### config.mk
export PLATFORM = asap7
export DESIGN_NAME = crypto_exec_unit
export DESIGN_NICKNAME = d
export VERILOG_FILES = /design/src/rtl/crypto_exec_unit_pkg.sv /design/src/rtl/crypto_exec_unit_arx_round.sv /design/src/rtl/crypto_exec_unit.sv
export SDC_FILE = /design/constraint.sdc
export NUM_CORES = 1
export LEC_CHECK = 0
export ABC_AREA = 1
export BUFFER_PORTS_ARGS = -buffer_cell BUFx4_ASAP7_75t_R
export CORE_ASPECT_RATIO = 2
export CORE_UTILIZATION = 39
export CORNER = BC
export CTS_BUF_LIST = BUFx4_ASAP7_75t_R
export CTS_CLUSTER_DIAMETER = 25
export DETAILED_ROUTE_END_ITERATION = 8
export GPL_ROUTABILITY_DRIVEN = 0
export HOLD_SLACK_MARGIN = 10.0
export PLACE_DENSITY = 0.6
export SYNTH_ARGS = -nofsm -noshare
export SYNTH_HDL_FRONTEND = slang
export SYNTH_SLANG_ARGS = --single-unit
export TNS_END_PERCENT = 20
### constraint.sdc
# times in ps, capacitances in fF
create_clock -name clk -period 410 [get_ports clk]
set_input_delay 41 -clock clk [delete_from_list [all_inputs] [get_ports clk]]
set_output_delay 41 -clock clk [all_outputs]
set_load 3 [all_outputs]
### src/rtl/crypto_exec_unit_pkg.sv
// Shared definitions for the byte-wide cipher execution stage.
package crypto_pkg;

  typedef enum logic [1:0] {
    OP_XOR  = 2'b00,
    OP_ROTL = 2'b01,
    OP_ADD  = 2'b10,
    OP_ARX  = 2'b11
  } op_e;

  typedef enum logic [1:0] {
    S_IDLE = 2'b00,
    S_EXEC = 2'b01,
    S_WB   = 2'b10
  } state_e;

  localparam logic [1:0] SEL_A   = 2'b00;
  localparam logic [1:0] SEL_B   = 2'b01;
  localparam logic [1:0] SEL_OUT = 2'b10;

  // Circular left rotate of a byte; the upper half of the doubled word holds the result.
  function automatic logic [7:0] rotl8(input logic [7:0] v, input logic [2:0] n);
    logic [15:0] w_dbl;
    w_dbl = {v, v} << n;
    return w_dbl[15:8];
  endfunction

endpackage

### src/rtl/crypto_exec_unit_arx_round.sv
// One combinational add-rotate-xor round with key schedule step.
module arx_round
  import crypto_pkg::*;
(
  input  logic [7:0] i_x,
  input  logic [7:0] i_k,
  output logic [7:0] o_x,
  output logic [7:0] o_k
);

  logic [7:0] w_sum;

  assign w_sum = i_x + i_k;
  assign o_x   = rotl8(w_sum, 3'd3) ^ i_k;
  assign o_k   = rotl8(i_k, 3'd1);

endmodule

### src/rtl/crypto_exec_unit.sv
// Multi-cycle cipher execution stage: latches operands, computes one primitive,
// then writes the byte back into the register file's out register.
module crypto_exec_unit
  import crypto_pkg::*;
#(
  parameter int unsigned ROUNDS = 4,
  parameter logic [1:0]  WB_SEL = SEL_OUT
) (
  input  logic       clk,
  input  logic       rst_n,
  input  logic       start,
  input  logic [1:0] op,
  input  logic [7:0] A,
  input  logic [7:0] B,
  output logic       busy,
  output logic       done,
  output logic [7:0] result,
  output logic       we_reg,
  output logic [1:0] reg_select,
  output logic [7:0] data_in
);

  localparam logic [3:0] LAST_ROUND = 4'(ROUNDS - 1);

  state_e     r_state;
  state_e     w_state_nxt;
  op_e        r_op;
  op_e        w_op_nxt;
  logic [7:0] r_x;
  logic [7:0] w_x_nxt;
  logic [7:0] r_k;
  logic [7:0] w_k_nxt;
  logic [3:0] r_cnt;
  logic [3:0] w_cnt_nxt;
  logic [7:0] r_result;
  logic [7:0] w_result_nxt;
  logic [7:0] w_arx_x;
  logic [7:0] w_arx_k;

  arx_round u_arx_round (
    .i_x (r_x),
    .i_k (r_k),
    .o_x (w_arx_x),
    .o_k (w_arx_k)
  );

  // State register.
  always_ff @(posedge clk or negedge rst_n) begin
    if (!rst_n) begin
      r_state <= S_IDLE;
    end else begin
      r_state <= w_state_nxt;
    end
  end

  // Next-state and datapath update selection.
  always_comb begin
    w_state_nxt  = r_state;
    w_op_nxt     = r_op;
    w_x_nxt      = r_x;
    w_k_nxt      = r_k;
    w_cnt_nxt    = r_cnt;
    w_result_nxt = r_result;
    case (r_state)
      S_IDLE: begin
        if (start) begin
          w_op_nxt    = op_e'(op);
          w_x_nxt     = A;
          w_k_nxt     = B;
          w_cnt_nxt   = 4'd0;
          w_state_nxt = S_EXEC;
        end else begin
          w_state_nxt = S_IDLE;
        end
      end
      S_EXEC: begin
        case (r_op)
          OP_XOR:  w_x_nxt = r_x ^ r_k;
          OP_ROTL: w_x_nxt = rotl8(r_x, r_k[2:0]);
          OP_ADD:  w_x_nxt = r_x + r_k;
          OP_ARX: begin
            w_x_nxt   = w_arx_x;
            w_k_nxt   = w_arx_k;
            w_cnt_nxt = r_cnt + 4'd1;
          end
          default: w_x_nxt = r_x;
        endcase
        if ((r_op != OP_ARX) || (r_cnt == LAST_ROUND)) begin
          w_state_nxt = S_WB;
        end else begin
          w_state_nxt = S_EXEC;
        end
      end
      S_WB: begin
        w_result_nxt = r_x;
        w_state_nxt  = S_IDLE;
      end
      default: begin
        w_state_nxt = S_IDLE;
      end
    endcase
  end

  // Operand, key, round counter and result registers.
  always_ff @(posedge clk or negedge rst_n) begin
    if (!rst_n) begin
      r_op     <= OP_XOR;
      r_x      <= 8'h00;
      r_k      <= 8'h00;
      r_cnt    <= 4'd0;
      r_result <= 8'h00;
    end else begin
      r_op     <= w_op_nxt;
      r_x      <= w_x_nxt;
      r_k      <= w_k_nxt;
      r_cnt    <= w_cnt_nxt;
      r_result <= w_result_nxt;
    end
  end

  // Outputs decode only from state and registers, so no input reaches an output.
  assign busy       = (r_state != S_IDLE);
  assign we_reg     = (r_state == S_WB);
  assign done       = (r_state == S_WB);
  assign reg_select = (r_state == S_WB) ? WB_SEL : SEL_A;
  assign data_in    = (r_state == S_WB) ? r_x : 8'h00;
  assign result     = r_result;

endmodule

# --- Yosys cells after proc, flatten, opt, wreduce, memory -nomap -nowiden ---
# Cells that the tools add are included.
# W data, S select, Z words.
totals:
  reg_bits: 32
  inputBits: 21
  out_inout_bits: 21
  wordCells: 42
op_classes:
  addsub: 2
  n_eq_ne: 9
  shifts: 1
  mux: 14
  n_bitwise: 2
  n_reduce_logical: 8
ops:
  columns: ["cell", "n"]
  rows:
  - ["$mux W8", 4]
  - ["$pmux W8 S2", 2]
  - ["$pmux W8 S4", 1]
  - ["$shl A16 B3 Y16", 1]
  - ["$xor A8 B8 Y8", 2]
  - ["$add A8 B8 Y8", 1]
  - ["$mux W4", 2]
  - ["$pmux W4 S2", 1]
  - ["$eq A2 B2 Y1 const B", 3]
  - ["$add A4 B1 Y4 const B", 1]
  - ["$eq A2 B1 Y1 const B", 2]
  - ["$eq A4 B2 Y1 const B", 1]
  - ["$logic_not A2 Y1", 2]
  - ["$mux W2", 2]
  - ["$ne A2 B2 Y1 const B", 2]
  - ["$pmux W2 S2", 1]
  - ["$reduce_and A2 Y1", 2]
  - ["$reduce_bool A2 Y1", 2]
  - ["$reduce_and A3 Y1", 1]
  - ["$ne A2 B1 Y1 const B", 1]
  - ["$logic_or A1 B1 Y1", 1]
  - ["$mux W1", 1]

# --- Depth between registers and ports, before layout ---
# Gate-level depths: netlist of the first run.
logic_depth:
  word_depth: 4
  mapped_depth: 13
  mapped_depth_nobuf: 11

# --- Hierarchy ---
# From an unflattened synthesis of the first run, not the netlist that was laid out.
unflattened:
  hier_cells: 406
  hier_area_um2: 49.689
modules_own_cells:
  columns: ["mod", "n_inst", "cells_each", "area_per_inst_um2", "seq_area_each_um2"]
  rows:
  - ["crypto_exec_unit", 1, 332, 41.436, 12.131]
  - ["arx_round", 1, 74, 8.252, 0.000]

# --- Worst setup path before layout of the first run ---
# Ideal clock, no wire load.
synth_timing:
  path_kind: "register -> register"
  from: "register r_k[1]"
  to: "register r_x[7]"
  setup_time_ps: 14.9
  arrival_time_ps: 239.9
  required_ps: 395.1
  slack_ps: 155.2
  stages_incl_launch_ff: 13
  path_buffers: 2
  period_less_slack_ps: 254.8
  path_cell_list: "DFFASRHQNx1 -> BUFx6f -> INVx1 -> BUFx6f -> FAx1 -> OA21x2 -> OAI21x1 -> XOR2x2 -> NOR2x1 -> OAI21x1 -> AND3x1 -> OAI21x1 -> NAND2x2"
synth_between:
  elab_chain_len: 4
  elab_cells_between_ends: 5
  cone_classes: "1 x add/sub; 1 x shift; 2 x mux; 1 x bitwise"
synth_rtl:
  columns: ["element", "line", "rtl"]
  rows:
  - ["from (decl)", "crypto_exec_unit.sv:31", "logic [7:0] r_k;"]
  - ["from (signal assigned)", "crypto_exec_unit.sv:115", "r_k <= w_k_nxt;"]
  - ["$add A8 B8 Y8", "crypto_exec_unit_arx_round.sv:13, crypto_exec_unit.sv:80", null]
  - ["$xor A8 B8 Y8", "crypto_exec_unit_arx_round.sv:14", "assign o_x = rotl8(w_sum, 3'd3) ^ i_k;"]
  - ["$pmux W8 S4 (*)", "crypto_exec_unit.sv:77", "case (r_op)"]
  - ["$pmux W8 S2 (*)", "crypto_exec_unit.sv:64", "case (r_state)"]
  - ["to (signal assigned)", "crypto_exec_unit.sv:114", "r_x <= w_x_nxt;"]
  - ["to (decl)", "crypto_exec_unit.sv:29", "logic [7:0] r_x;"]
# Every way passes the cells marked *; elsewhere a longest branch is shown, timed or not.
# A chain may end at the register's enable or synchronous reset.

# --- Worst setup path in the final report of the first run ---
layout_timing:
  from: "register r_k[1]"
  to: "register r_x[1]"
# Same word-level chain as after synthesis.

==> results of run 1 <==
-- per-stage QoR --
stage | worst slack (ps) | area [sq um] | cells | utilization [%]
after floorplan | 155 | 44.6 | 389 | -
after global placement | 97.3 | 49.5 | 515 | 45.9
after detailed placement | 91.7 | 49.5 | 515 | 45.9
after CTS | 88.6 | 50.2 | 523 | 46.6
after global routing | 76.5 | 50.2 | 523 | 46.6
final | 84.8 | 50.2 | 523 | 46.6
-- kinds of logic (layout without fill, tap and decap cells) --
family / Yosys count / count (layout) / synth area share [%]
simple gates: 117 / 117 / 24.8
fa+ha+maj: 2 / 2 / 0.775
buf+inv: 66 / 92 / 10.1
other cells: 2 / 33 / 0.202
xor+xnor: 19 / 19 / 7.04
flops: 32 / 32 / 28.0
compound gates: 120 / 120 / 29.0
-- synth_stat cells (7+ instances only) --
cell type,instances
NOR2x1,39
AND3x1,12
OA21x2,13
AND2x2,16
BUFx2,7
XOR2x2,12
DFFASRHQNx1,32
AO21x1,50
INVx1,38
XNOR2x2,7
NAND2x1,39
AOI21x1,18
OAI21x1,27
-- routing by layer --
metal,vias to the layer above,GRT usage (%),routed length (microns)
M1,1235,-,-
M2,1769,13.6,326
M3,137,20.8,628
M4,30,1.37,48
M5,0,2.75,43
M6,0,0,0
M7,-,0,0
-- final timing paths --
path,startpoint,endpoint,slack [ps],depth (start not counted)
setup reg to reg,r_k[1],r_x[1],85,11
hold reg to reg,r_cnt[1],r_cnt[1],48,1
setup / recovery,r_k[1],r_x[1],85,11
max in group asynchronous,rst_n,r_k[5],370,2
min in group clk,op[0],r_op[0],16,2
hold / removal,rst_n,r_x[2],14,2
-- area by class of cell --
| class | instances | area (sq um) |
|---|---|---|
| sequential | 32 | 12.1 |
| clock buffer | 5 | 0.510 |
| timing repair buffer | 42 | 4.24 |
| multi-input combinational | 258 | 26.7 |
| fill | 613 | 57.6 |
| tap | 108 | 3.15 |
| inverter | 43 | 1.97 |
| tie | 33 | 1.44 |
| clock inverter | 2 | 0.146 |
-- timing repair --
item                       CTS  global route
hold buffers                 1             0
hold endpoints to repair    12             0
setup endpoints to repair    0             0
-- critical path, stage by stage (launching register included) --
cell	delay, ps
DFFASRHQNx1	80
INVx1	61
FAx1	43
OA21x2	23
OAI21x1	11
AOI21x1	14
XOR2x2	24
NOR2x1	8
OAI21x1	9
NAND2x1	15
AOI21x1	10
OAI21x1	10
-- sequential cells by signal (all words and copies together), names as in the netlist --
name     cells
result       8
r_op         2
r_x          8
r_k          8
r_cnt        4
r_state      2
==> impl_results.md, run 1 <==
- Post-CTS sizing: 0
- Most frequent cells in the layout: AO21x1, BUFx4, NAND2x1, NOR2x1, INVx1
- Clock-pin slew on the worst setup and hold paths: 16 ps
- Top cell type's share of synthesized area: 28.0%
- Number of diodes: 0
- DR vias: 3171
- First-pass DRT Iterations: 2
- Setup TNS: 0 ps
- Final hold slack: 14.0 ps
- Synth area leader: DFFASRHQNx1
- GRT Util Overall: 8.14%
- Worst hold path type: input port to async pin
- Post-synth cell types: 33
- Slew @ Worst Pin: 123 ps
- Ys async rst share: 100%
- DRT iter0 DRCs: 52
- Synth area leaders: DFFASRHQNx1, AO21x1, NAND2x1, NOR2x1, OAI21x1
- Hold Fails Final Rpt: 0
- Seq cells post-synth: 32
- Largest net degree at the start of global routing: 33
- Most common library cell in the layout ignoring fill and taps: AO21x1
- Clk buf depth: 2
- Final Cycle Share: 79.3%
- First-pass GRT wire length: 1570 microns
- Sink Count: 32
- Crit path launch type: flop
- Max-slew headroom: 61.7%
- Min cycle time layout: 325 ps
- Area Overhead vs Synth: 16.1%
- Vias in the first global route: 3078
- RSZ-0062 raised after global routing: false
- Crit path arrival time: 353 ps
- Die Wd: 9.45 microns
- Worst skew pair latency: 41 ps
- Fmax: 3.07 GHz
- Final HPWL DP: 854 microns
- Die H: 16.9 microns
- Max_cap viols: 0
- Core Footprint: 108 sq um
- Mapped Cells: 358
- Status: completed
- Post-synthesis sequential area ratio: 28.0%
- Routed len/inst: 2.00 microns
- Clock skew: 2.03 ps
- Pins over their slew limit: 0
- Grt total ovfl: 0
- Mapped Area: 43.3 sq um
- Dominant synthesized flop cell: DFFASRHQNx1
- Number of nets with antenna violations after routing: 0
- Total Nets Final: 437
- Crit path max fanout: 13
- Io pins: 42
- Final setup viols: 0
- Post-CTS setup repair buffer count: 0
- Crit end category: flop
- DR vias/cell: 6.06
- Synth Area per Inst: 0.121 sq um
- Final WL: 1050 microns
- FP Rows: 54
- CTS tree: done
- Critical Path RT: 438 ps
- Crit Path Class: flop to flop
- Warnings, synthesis: 1
- H-tree lvl count: 2
- Layout cell share with drive strength beyond 1: 28.0%
- Clock root cell: BUFx4
- DRC: 0
- Die ar.: 160 sq um
- Starting density of the core: 40.1%
- I/O Buffers: 40
- CTS Buf Count: 5
Power of run 1 is not shown: default switching activity piles up to over one toggle a cycle in this logic, so the estimate is an artifact.
==> inputs of run 2 (changes only) <==
--- a/config.mk
+++ b/config.mk
@@ -15,7 +15,7 @@
 export DETAILED_ROUTE_END_ITERATION = 8
 export GPL_ROUTABILITY_DRIVEN = 0
 export HOLD_SLACK_MARGIN = 10.0
-export PLACE_DENSITY = 0.6
+export PLACE_DENSITY = 0.62
 export SYNTH_ARGS = -nofsm -noshare
 export SYNTH_HDL_FRONTEND = slang
 export SYNTH_SLANG_ARGS = --single-unit
==> constraint.sdc (replaced) <==
# times in ps, capacitances in fF
create_clock -name clk -period 270 [get_ports clk]
set_input_delay 27 -clock clk [delete_from_list [all_inputs] [get_ports clk]]
set_output_delay 27 -clock clk [all_outputs]
set_load 3 [all_outputs]
==> run 2 against run 1 <==
Against the previous run:
- via count is 4.6% higher
- final area up 2.9%
- register-to-register slack worse by 56 ps
- critical path type unchanged
==> impl_results.md, run 2 (synthesis gave the netlist of run 1 again) <==
- Critical Path RT: 298 ps (-140 ps)
- Register-to-register setup slack: 29 ps (-56 ps)
- Grt total ovfl: 0 (unchanged)
- Max-slew headroom: 75.6% (+14 points)
- Worst hold path type: input port to async pin
- RSZ-0062 raised after global routing: false
- Die H: 16.9 microns (unchanged)
- Fillcell total: 646 (+5.4%)
- I/O Buffers: 40 (unchanged)
- CTS tree: done
- Fin util: 47.9% (+1.4 points)
- GRT Util Overall: 8.52% (+0.38 points)
- Area occupied by multi-input gates: 26.7 sq um (unchanged)
- Vias in the first global route: 3190 (+3.6%)
- Die ar.: 160 sq um (unchanged)
- Post-route insts no fill: 541 (+3.4%)
- First-pass GRT wire length: 1640 microns (+4.8%)
- Number of diodes: 0 (unchanged)
- Crit path launch type: flop
- Die Wd: 9.45 microns (unchanged)
- Register Area: 12.1 sq um (unchanged)
- Final Cycle Share: 89.2% (+9.9 points)
- Hold Fails Final Rpt: 0 (unchanged)
- CTS Buf Count: 5 (unchanged)
- Most frequent cells in the layout: AO21x1, BUFx4, NAND2x1, NOR2x1, INVx1
- Crit path max fanout: 5 (-8)
- Crit Path Class: flop to flop
- Area Overhead vs Synth: 19.5%
- Total Nets Final: 454 (+3.9%)
- Routed len/inst: 1.99 microns (-0.28%)
- Final setup viols: 0 (unchanged)
- Worst skew pair latency: 41 ps (about the same)
- Final HPWL DP: 876 microns (+2.6%)
- Io pins: 42 (unchanged)
- DRT iter0 DRCs: 26 (-50%)
- Min cycle time layout: 241 ps (-84.4 ps)
- Largest net degree at the start of global routing: 21 (-36%)
- Crit path arrival time: 269 ps (-84 ps)
- Clk buf depth: 2 (unchanged)
- Pins over their slew limit: 0 (unchanged)
- H-tree lvl count: 2 (unchanged)
- Number of nets with antenna violations after routing: 0 (unchanged)
- Most common library cell in the layout ignoring fill and taps: AO21x1
- Layout cell share with drive strength beyond 1: 30.9% (+3.0 points)
- Setup TNS: 0 ps (unchanged)
- Final WL: 1080 microns (+3.2%)
- DRC: 0 (unchanged)
- Sink Count: 32 (unchanged)
- FP Rows: 54 (unchanged)
- Crit end category: flop
- Placed Cells incl. Taps: 522 (+1.4%)
- Clock skew: 2.77 ps (+0.744 ps)
- Starting density of the core: 40.1% (unchanged)
- DR vias: 3318 (+4.6%)
- First-pass DRT Iterations: 3 (+1)
- Clock root cell: BUFx4
- Core Footprint: 108 sq um (unchanged)
- Fmax: 4.15 GHz (+35%)
- Slew @ Worst Pin: 78.1 ps (-44.6 ps)
- Status: completed
- Max_cap viols: 0 (unchanged)
- Clock-pin slew on the worst setup and hold paths: 15 ps (about the same)
- DR vias/cell: 6.13 (+1.2%)
==> run 2: cell count changes in the layout (fill, tap and decap cells not counted) <==
cell / delta
BUFx2: +10
BUFx4: +2
BUFx3: +7
INVx4: -1
==> run 2: per-layer routing <==
metal  global-route usage (%)  wire, microns  vias to the layer above
M1                          -              -                     1270
M2                       13.7            313                     1858
M3                       22.1            669                      151
M4                       1.71             54                       39
M5                       2.93             41                        0
M6                          0              0                        0
M7                          0              0                        -
==> run 2: stage by stage <==
step | cell area, sq um | hold slack (ps) | setup slack, ps
after floorplan | 44.6 | 10.1 | 15.2
after global placement | 50.1 | 39.0 | 37.4
after detailed placement | 50.1 | 37.4 | 32.7
after CTS | 51.7 | 13.5 | 29.9
after global routing | 51.7 | 13.6 | 24.4
final | 51.7 | 13.7 | 29.2
==> run 2: what timing repair did <==
action                     in CTS  in global routing
setup buffers                   0                  0
hold buffers                   11                  0
setup endpoints to repair       0                  0
hold endpoints to repair       40                  0
gates resized for setup         0                  0
==> run 2: final timing paths <==
| kind | startpoint | end | depth (start not counted) |
|---|---|---|---|
| min | rst_n | r_x[0] | 3 |
| max reg2reg | r_x[0] | r_x[7] | 10 |
| max in group asynchronous | rst_n | r_op[0] | 4 |
| max | r_x[0] | r_x[7] | 10 |
| min reg2reg | r_cnt[1] | r_cnt[1] | 1 |
| min in group clk | A[5] | r_x[5] | 4 |
==> run 2: area by class of cell <==
cell class	instances	area share, %
clock inverters	1	0.113
repair buffers	59	10.8
well taps	108	6.09
tie cells	33	2.79
flip-flops and latches	32	23.5
inverters	43	3.81
clock buffers	7	1.38
multi-input cells	258	51.6
==> run 2: worst max-delay path, cell delays in order, from the launching register on <==
cell	delay, ps
DFFASRHQNx1	59
NOR2x2	21
FAx1	27
OA21x2	22
OAI21x1	10
XOR2x2	27
NOR2x1	10
OAI21x1	12
AND3x1	20
OAI21x1	11
NAND2x2	8
Power of run 2 is left out for the same reason.
==> inputs of run 3 (changes only) <==
--- a/config.mk
+++ b/config.mk
@@ -8,14 +8,15 @@
 export ABC_AREA = 1
 export BUFFER_PORTS_ARGS = -buffer_cell BUFx4_ASAP7_75t_R
 export CORE_ASPECT_RATIO = 2
-export CORE_UTILIZATION = 39
+export CORE_UTILIZATION = 45
 export CORNER = BC
 export CTS_BUF_LIST = BUFx4_ASAP7_75t_R
-export CTS_CLUSTER_DIAMETER = 25
+export CTS_CLUSTER_DIAMETER = 10
+export CTS_CLUSTER_SIZE = 14
 export DETAILED_ROUTE_END_ITERATION = 8
 export GPL_ROUTABILITY_DRIVEN = 0
 export HOLD_SLACK_MARGIN = 10.0
-export PLACE_DENSITY = 0.62
+export PLACE_DENSITY = 0.7
 export SYNTH_ARGS = -nofsm -noshare
 export SYNTH_HDL_FRONTEND = slang
 export SYNTH_SLANG_ARGS = --single-unit
==> run 3 against run 2 <==
Against the previous run:
- sequential cell count unchanged
- register-to-register slack improved by 2 ps
- fmax is 1.0% higher
- wire length decreased by 12%
- via count decreased by 4.4%
- global-route usage grew 0.057 points
- non-clock buffer count rose by 1
- cell count down 0.92%
- critical path type unchanged
- highest routed layer unchanged
==> impl_results.md, run 3 (synthesis gave the netlist of run 1 again) <==
- Worst hold path type: input port to flop
- DR vias: 3171 (-4.4%)
- Worst skew pair latency: 42 ps (about the same)
- Most frequent cells in the layout: AO21x1, BUFx4, NAND2x1, NOR2x1, INVx1
- Post-CTS sizing: 0 (unchanged)
- RSZ-0062 raised after global routing: false
- Io pins: 42 (unchanged)
- Crit path launch type: flop
- H-tree lvl count: 2 (unchanged)
- Layout cell share with drive strength beyond 1: 31.1% (+0.16 points)
- Number of diodes: 0 (unchanged)
- Die Wd: 8.93 microns (-5.5%)
- Clock-pin slew on the worst setup and hold paths: 18 ps (+2 ps)
- GRT Util Overall: 8.58% (+0.057 points)
- Die ar.: 142 sq um (-11%)
- Fmax: 4.19 GHz (+1.0%)
- Most common library cell in the layout ignoring fill and taps: AO21x1
- Number of nets with antenna violations after routing: 0 (unchanged)
- Slew @ Worst Pin: 72.1 ps (-5.92 ps)
- R2r startpoint: r_x[0]
- Final WL: 947 microns (-12%)
- Crit path arrival time: 268 ps (about the same)
- Clk buf depth: 2 (unchanged)
- Die H: 15.9 microns (-6.1%)
- Crit Path Class: flop to flop
- Grt total ovfl: 0 (unchanged)
- Area Overhead vs Synth: 19.2%
- Sink Count: 32 (unchanged)
- Starting density of the core: 45.8% (+5.7 points)
- R2r worst-path depth: 10 (unchanged)
- Hold path start: A[5]
- First-pass GRT wire length: 1510 microns (-7.8%)
- CTS tree: done
- Min cycle time layout: 238 ps (-2.38 ps)
- Clock root cell: BUFx4
- Max_cap viols: 0 (unchanged)
- Fillcell total: 542 (-16%)
- Final Cycle Share: 88.3% (-0.88 points)
- Clock skew: 2.98 ps (+0.212 ps)
- Critical path's slowest cell: DFFASRHQNx1
- Max-slew headroom: 77.5% (+1.8 points)
- Register-to-register setup slack: 32 ps (+2 ps)
- Hold Fails Final Rpt: 0 (unchanged)
- Crit path max fanout: 5 (unchanged)
- Hold path cells: 4
- First-pass DRT Iterations: 3 (unchanged)
- Critical Path Max Stage Delay: 59 ps (about the same)
- Crit path top cell by count: OAI21x1
- Final HPWL DP: 745 microns (-15%)
- Critical Path RT: 300 ps (+2 ps)
- Crit end category: flop
- Status: completed
- Vias in the first global route: 3035 (-4.9%)
- DRC: 0 (unchanged)
- Largest net degree at the start of global routing: 23 (+9.5%)
- DRT iter0 DRCs: 50 (+92%)
- FP Rows: 51 (-5.6%)
- DR vias/cell: 5.92 (-3.5%)
- Hold endpoint: r_x[5]
- CTS Buf Count: 5 (unchanged)
- Worst reg2reg endpoint: r_x[7]
- Pins over their slew limit: 0 (unchanged)
- Routed len/inst: 1.77 microns (-11%)
- I/O Buffers: 40 (unchanged)
- Total Nets Final: 455 (+0.22%)
- Worst path cell trace: NOR2x2 -> FAx1 -> OA21x2 -> OAI21x1 -> XOR2x2 -> NOR2x1 -> OAI21x1 -> AND3x1 -> OAI21x1 -> NAND2x2
- Core Footprint: 94.4 sq um (-12%)
- Setup TNS: 0 ps (unchanged)
- Final setup viols: 0 (unchanged)
==> run 3: layout make-up <==
cell class	count	area [sq um]	area share, %
flip-flops and latches	32	12.1	23.5
tie cells	33	1.44	2.80
multi-input cells	258	26.7	51.7
inverters	43	1.97	3.82
clock inverters	3	0.219	0.424
repair buffers	60	5.67	11.0
clock buffers	5	0.510	0.990
well taps	102	2.97	5.77
==> run 3: timing repair <==
action / in CTS / in global routing
hold buffers: 11 / 0
endpoints found under the hold margin: 40 / 0
setup buffers: 0 / 0
==> run 3: worst max-delay path, delay by kind of cell (launching register included) <==
family                   cells  cell delay [ps]
XOR/XNOR                     1               27
flip-flops                   1               59
AO/OA/AOI/OAI                4               54
AND/OR/NAND/NOR              4               59
adder cells (fa/ha/maj)      1               26
==> run 3: metrics by stage <==
step / std cells / area (sq um) / hold WS (ps) / utilization (%) / setup slack (ps)
6_report: 536 / 51.6 / 12.8 / 54.6 / 31.6
5_1_grt: 536 / 51.6 / 11.8 / 54.6 / 23.6
4_1_cts: 536 / 51.6 / 12.7 / 54.6 / 32.0
3_5_place_dp: 517 / 50.0 / 38.3 / 53.0 / 34.4
3_3_place_gp: 517 / 50.0 / 39.4 / 53.0 / 37.9
2_1_floorplan: 389 / 44.6 / 10.1 / - / 15.2
==> run 3: worst max path at each step <==
stage | start | endpoint
finish | r_x[0] | r_x[7]
global route | r_x[0] | r_x[1]
CTS | r_x[0] | r_x[4]
detailed placement | r_x[0] | r_x[4]
global placement | r_x[0] | r_x[7]
floorplan | r_k[1] | r_x[7]
==> run 3: per-layer routing <==
layer,GRT usage [%],wire length (microns)
M4,1.75,56
M3,19.5,522
M5,2.17,30
M7,0,0
M2,17.8,337
M6,0,0
Power of run 3 is left out for the same reason.
